## src/rtl/mem_sp_strb.sv

```systemverilog
// mem_sp_strb
// Single-port synchronous word memory with per-byte write strobes, a
// req/ready handshake and a 1- or 2-cycle read latency qualified by rd_valid.
// When CLEAR_ON_RESET is set, a clear sequencer zeroes every word after reset
// before the block starts accepting requests.
//
// Parameters:
//   ADDR_WIDTH      word address width, depth = 2**ADDR_WIDTH
//   DATA_WIDTH      word width, multiple of 8
//   RD_LATENCY      accept-to-rd_valid latency, 1 or 2
//   CLEAR_ON_RESET  1 = zero the array after reset before ready asserts
//
// Ports:
//   CLK        in   clock, rising edge
//   RSTn       in   asynchronous active-low reset
//   req        in   access request
//   we         in   1 = write, 0 = read (sampled with req)
//   addr       in   word address
//   wr_data    in   write data
//   wr_strb    in   byte-lane write enables
//   ready      out  request accepted on this edge when req is high
//   rd_data    out  read data, held between reads
//   rd_valid   out  one-cycle pulse marking new rd_data
//   init_done  out  clear sequence complete
module mem_sp_strb #(
  parameter int ADDR_WIDTH     = 6,
  parameter int DATA_WIDTH     = 32,
  parameter int RD_LATENCY     = 1,
  parameter int CLEAR_ON_RESET = 1
) (
  input  logic                    CLK,
  input  logic                    RSTn,
  input  logic                    req,
  input  logic                    we,
  input  logic [ADDR_WIDTH-1:0]   addr,
  input  logic [DATA_WIDTH-1:0]   wr_data,
  input  logic [DATA_WIDTH/8-1:0] wr_strb,
  output logic                    ready,
  output logic [DATA_WIDTH-1:0]   rd_data,
  output logic                    rd_valid,
  output logic                    init_done
);

  localparam int NUM_LANES = DATA_WIDTH / 8;
  localparam int DEPTH     = 2 ** ADDR_WIDTH;

  typedef enum logic {CLEAR, RUN} state_t;

  localparam state_t RESET_STATE = (CLEAR_ON_RESET != 0) ? CLEAR : RUN;

  state_t                  state;
  logic [ADDR_WIDTH-1:0]   clr_addr;
  logic [DATA_WIDTH-1:0]   mem [DEPTH];

  logic                    accept;
  logic                    rd_req_q;
  logic [ADDR_WIDTH-1:0]   rd_addr_q;
  logic                    out_valid;
  logic [DATA_WIDTH-1:0]   out_data;

  // ready is only ever high in RUN, so it alone qualifies acceptance.
  assign accept = req && ready;

  // Clear sequencer / mode FSM. The clear counter parks on the last address
  // rather than wrapping; ready and init_done rise on the same edge that
  // writes the last word.
  always_ff @(posedge CLK or negedge RSTn) begin
    if (!RSTn) begin
      state     <= RESET_STATE;
      clr_addr  <= '0;
      ready     <= 1'b0;
      init_done <= 1'b0;
    end else begin
      case (state)
        CLEAR: begin
          if (clr_addr == '1) begin
            state     <= RUN;
            ready     <= 1'b1;
            init_done <= 1'b1;
          end else begin
            clr_addr <= clr_addr + ADDR_WIDTH'(1);
          end
        end
        RUN: begin
          ready     <= 1'b1;
          init_done <= 1'b1;
        end
        default: state <= RESET_STATE;
      endcase
    end
  end

  // Storage. Not reset; the clear sequencer owns the write port while in
  // CLEAR and requests are shut out by ready during that time.
  always_ff @(posedge CLK) begin
    if (state == CLEAR) begin
      mem[clr_addr] <= '0;
    end else if (accept && we) begin
      for (int i = 0; i < NUM_LANES; i++) begin
        if (wr_strb[i]) begin
          mem[addr][8*i +: 8] <= wr_data[8*i +: 8];
        end
      end
    end
  end

  // Read request stage: the array is read one edge after acceptance, so a
  // write accepted on the acceptance edge of the read can never collide and
  // a write accepted just before the read is already visible.
  always_ff @(posedge CLK or negedge RSTn) begin
    if (!RSTn) begin
      rd_req_q  <= 1'b0;
      rd_addr_q <= '0;
    end else begin
      rd_req_q <= accept && !we;
      if (accept && !we) begin
        rd_addr_q <= addr;
      end
    end
  end

  // The 2-cycle variant samples the array into an extra stage on the edge
  // after acceptance, so a write on that same edge is not seen by the read.
  generate
    if (RD_LATENCY == 2) begin : g_lat2
      logic                  s2_valid;
      logic [DATA_WIDTH-1:0] s2_data;

      always_ff @(posedge CLK or negedge RSTn) begin
        if (!RSTn) begin
          s2_valid <= 1'b0;
          s2_data  <= '0;
        end else begin
          s2_valid <= rd_req_q;
          if (rd_req_q) begin
            s2_data <= mem[rd_addr_q];
          end
        end
      end

      assign out_valid = s2_valid;
      assign out_data  = s2_data;
    end else begin : g_lat1
      assign out_valid = rd_req_q;
      assign out_data  = mem[rd_addr_q];
    end
  endgenerate

  // Registered outputs; rd_data only moves when a read returns.
  always_ff @(posedge CLK or negedge RSTn) begin
    if (!RSTn) begin
      rd_valid <= 1'b0;
      rd_data  <= '0;
    end else begin
      rd_valid <= out_valid;
      if (out_valid) begin
        rd_data <= out_data;
      end
    end
  end

endmodule

```

## config.mk

```make
export PLATFORM = ihp-sg13g2
export DESIGN_NAME = mem_sp_strb
export DESIGN_NICKNAME = d
export VERILOG_FILES = /design/src/rtl/mem_sp_strb.sv
export SDC_FILE = /design/constraint.sdc
export NUM_CORES = 2
export LEC_CHECK = 0
export ABC_AREA = 1
export BUFFER_PORTS_ARGS = -buffer_cell sg13g2_buf_2
export CORE_MARGIN = 22
export CORE_UTILIZATION = 55
export CTS_BUF_LIST = sg13g2_buf_4 sg13g2_buf_8 sg13g2_buf_16
export DETAILED_ROUTE_END_ITERATION = 12
export PLACE_DENSITY = 0.8
export SYNTH_ARGS = -nofsm -noshare
export SYNTH_HDL_FRONTEND = slang
export SYNTH_SLANG_ARGS = --single-unit
```

## constraint.sdc

```tcl
create_clock -name CLK -period 2.4 [get_ports CLK]
set_clock_uncertainty 0.2 [all_clocks]
set_input_delay 0.48 -clock CLK [delete_from_list [all_inputs] [get_ports CLK]]
set_output_delay 0.48 -clock CLK [all_outputs]
set_load 0.03 [all_outputs]
```

==> out/results.txt <==
outcome: finished with violations
failing checks: max-fanout violations
Seq/Total Area, Yosys: 0.455
GRT Resource Usage Total: 0.145
share of the synthesized area in the top cell type: 0.455
cell family with most CP delay: simple AND/OR/NAND/NOR gates
fin crit period: 2370 ps
CTS Buf Count: 343
Synth cell types: 27
Filler cells: 18.4k
CP Cell Sequence: buf_1 > buf_8 > buf_4 > buf_2 > a21oi_1 > o21ai_1 > nand3_1 > nand3_1 > nand3_1 > nand3_1 > nand3_1 > buf_8 > nand2_1
critical path class: flop to flop
Finished Layout Cells: 18.6k
CTS max path bufs: 4
Pre-antenna DRT Iters: 5
Req. time, crit path: 2540 ps
Avg Inst Size Synth: 15.4 µm²
drt wl/cell: 30.0 µm
final wirelength: 559,000 µm
initial core utilization: 0.552
Buffers & Inverters on Critical Path: 5
global route total overflow: 0
layout cell share with drive strength beyond 1: 0.279
cell with the most instances on the worst path: nand3_1
r2r setup slk: 30 ps
initial antenna violation count: 2
crit path max fanout: 8
maxcap violations: 0
H-tree Lvls: 6
TritonCTS Sinks: 2,096
final hold vios: 0
first-pass GRT wire length: 809,000 µm
Final Slew Violations: 0
Final Util: 0.676
slowest stage cell, crit path: dfrbpq_1
Hold WC Path Type: flop to flop
P per Cell Area: 293 nW/µm²
P_leak: 10.7 µW
Setup crit start kind: flop
worst slew pin tran: 614 ps
Reg clk slew, reported paths: 30 ps
GP Congestion: 0.528
IO Count: 81
CTS tree: done
Iteration-0 DRC Markers: 8,678
PortBufs: 80
VDD IR max: 17.8 mV
hpwl dp: 419,000 µm
Rows: 169
RSZ-0062 raised after global routing: true
max-fanout violation count: 2
Inst Count DP: 18.1k
post-synthesis cell count: 14.6k
Layout area overhead: 22.5%
most frequent cells in the layout: nand3_1, nand2_2, nand2_1, dfrbpq_1, tiehi
n_taps: 0
CP endpoint kind: flop
Tcrit/Tclk final: 0.988
via total after detailed routing: 113k
Die W: 684 µm
most common cell after layout, fill and taps aside: nand3_1
Vert. Die Dim: 684 µm
arrival time worst endpoint: 2510 ps
Vias/cell: 6.05
max incr delay on CP: 280 ps
vias in the first global route: 107k
Antenna Nets Post-Route: 0
Synth Warn #: 1
Die ar.: 468,000 µm²
Layout Nets: 18.6k
synthesized flop and latch total: 2,096
clock latency on the worst-skew pair: 480 ps
Setup violations, final: 0
Core Area: 409,000 µm²
top area cells in the synthesized netlist: dfrbpq_1, nand3_1, nand2_2
# DRC: 0
Yosys top cell by area: dfrbpq_1
f_max: 0.422 GHz
Root Driver: buf_16
Slew headroom: 0.755
largest net degree at the start of global routing: 17
synthesized area: 225,000 µm²
-- state kept, by name, indices dropped and copies added, names as in the netlist --
signal	count
state	1
mem	2048
rd_addr_q	6
init_done	1
out_valid	1
rd_valid	1
rd_data	32
clr_addr	6
-- path summary, 6_finish.rpt --
kind                                    from     endpoint  cells after the start
worst max register to register  rd_addr_q[0]  rd_data[11]                     13
worst max-delay path            rd_addr_q[0]  rd_data[11]                     13
min in group asynchronous               RSTn     rd_valid                      2
worst min-delay path               out_valid     rd_valid                      0
worst min register to register     out_valid     rd_valid                      0
max in group asynchronous               RSTn   rd_data[6]                      4
-- logic make-up (layout without fill, tap and decap cells) --
family / Yosys count / count (layout) / synth area share
simple gates: 9665 / 9665 / 0.387
xor+xnor: 3 / 3 / 0.000193
buf+inv: 2055 / 3987 / 0.125
other cells: 1 / 2055 / 0.0000322
flops: 2096 / 2096 / 0.455
compound gates: 814 / 814 / 0.0329
-- power by group --
group          switching (µW)  internal [µW]
clock network           11300          21900
logic                     441           41.2
registers                   0          47300
total                   11800          69200
-- cell usage after synthesis --
| master | n |
|---|---|
| nor2_2 | 70 |
| buf_4 | 303 |
| nor2_1 | 88 |
| inv_1 | 479 |
| or2_1 | 1 |
| xnor2_1 | 3 |
| a21oi_1 | 437 |
| and2_1 | 4 |
| a21o_1 | 7 |
| inv_8 | 2 |
| tiehi | 1 |
| dfrbpq_1 | 2096 |
| nor3_2 | 1 |
| nor3_1 | 22 |
| inv_16 | 7 |
| nand2_1 | 2923 |
| nor2b_1 | 39 |
| o21ai_1 | 370 |
| nand3b_1 | 21 |
| buf_1 | 329 |
| buf_8 | 290 |
| buf_2 | 484 |
| nand3_1 | 3605 |
| inv_2 | 3 |
| buf_16 | 158 |
| nand2b_1 | 256 |
| nand2_2 | 2635 |
-- routing by layer --
layer	wire, µm	part of all wire	GRT usage	vias up
Metal5	1330	0.0024	0.00105	-
Metal1	-	-	-	54900
Metal4	49900	0.089	0.0119	111
Metal2	271000	0.49	0.353	51700
Metal3	236000	0.42	0.225	5974
-- per-stage QoR --
stage | worst slack [ps] | setup TNS, ps | cell area (µm²) | total power [µW] | hold WS, ps
after floorplan | 225 | 0 | 240000 | 48000 | -8.93
after global placement | -227 | -169030 | 255000 | 48100 | 62.6
after detailed placement | -275 | -302550 | 255000 | 48100 | 69.0
after CTS | 0.276 | 0 | 271000 | 80700 | 31.1
after global routing | -146 | -82510 | 276000 | 82200 | 38.1
final | 29.8 | 0 | 276000 | 81000 | 77.5
-- what timing repair did --
action                                  in CTS  in global routing
hold buffers                                 9                  0
hold endpoints to repair                    11                  0
pin swaps                                    6                186
gates resized for setup                     10                523
endpoints found under the setup margin     780               1236
setup buffers                                6                112
-- cell type report --
type                            count  area, µm²  share of cell area
Tie cell                         2048      14900              0.0538
Antenna cell                        7       38.1            0.000138
Multi-Input combinational cell  10500      95400               0.346
Timing Repair Buffer             3135      43800               0.159
Clock buffer                      361      16400              0.0593
Inverter                          491       2950              0.0107
Sequential cell                  2096     103000               0.372
-- worst reg2reg max path, stage delays in order (launching register included) --
cell      delay [ps]
dfrbpq_1         280
buf_1            200
buf_8            140
buf_4            140
buf_2            150
a21oi_1           80
o21ai_1           90
nand3_1          180
nand3_1          150
nand3_1          120
nand3_1          110
nand3_1          200
buf_8            150
nand2_1           50
Note: power is estimated with default switching activity, not from simulation.
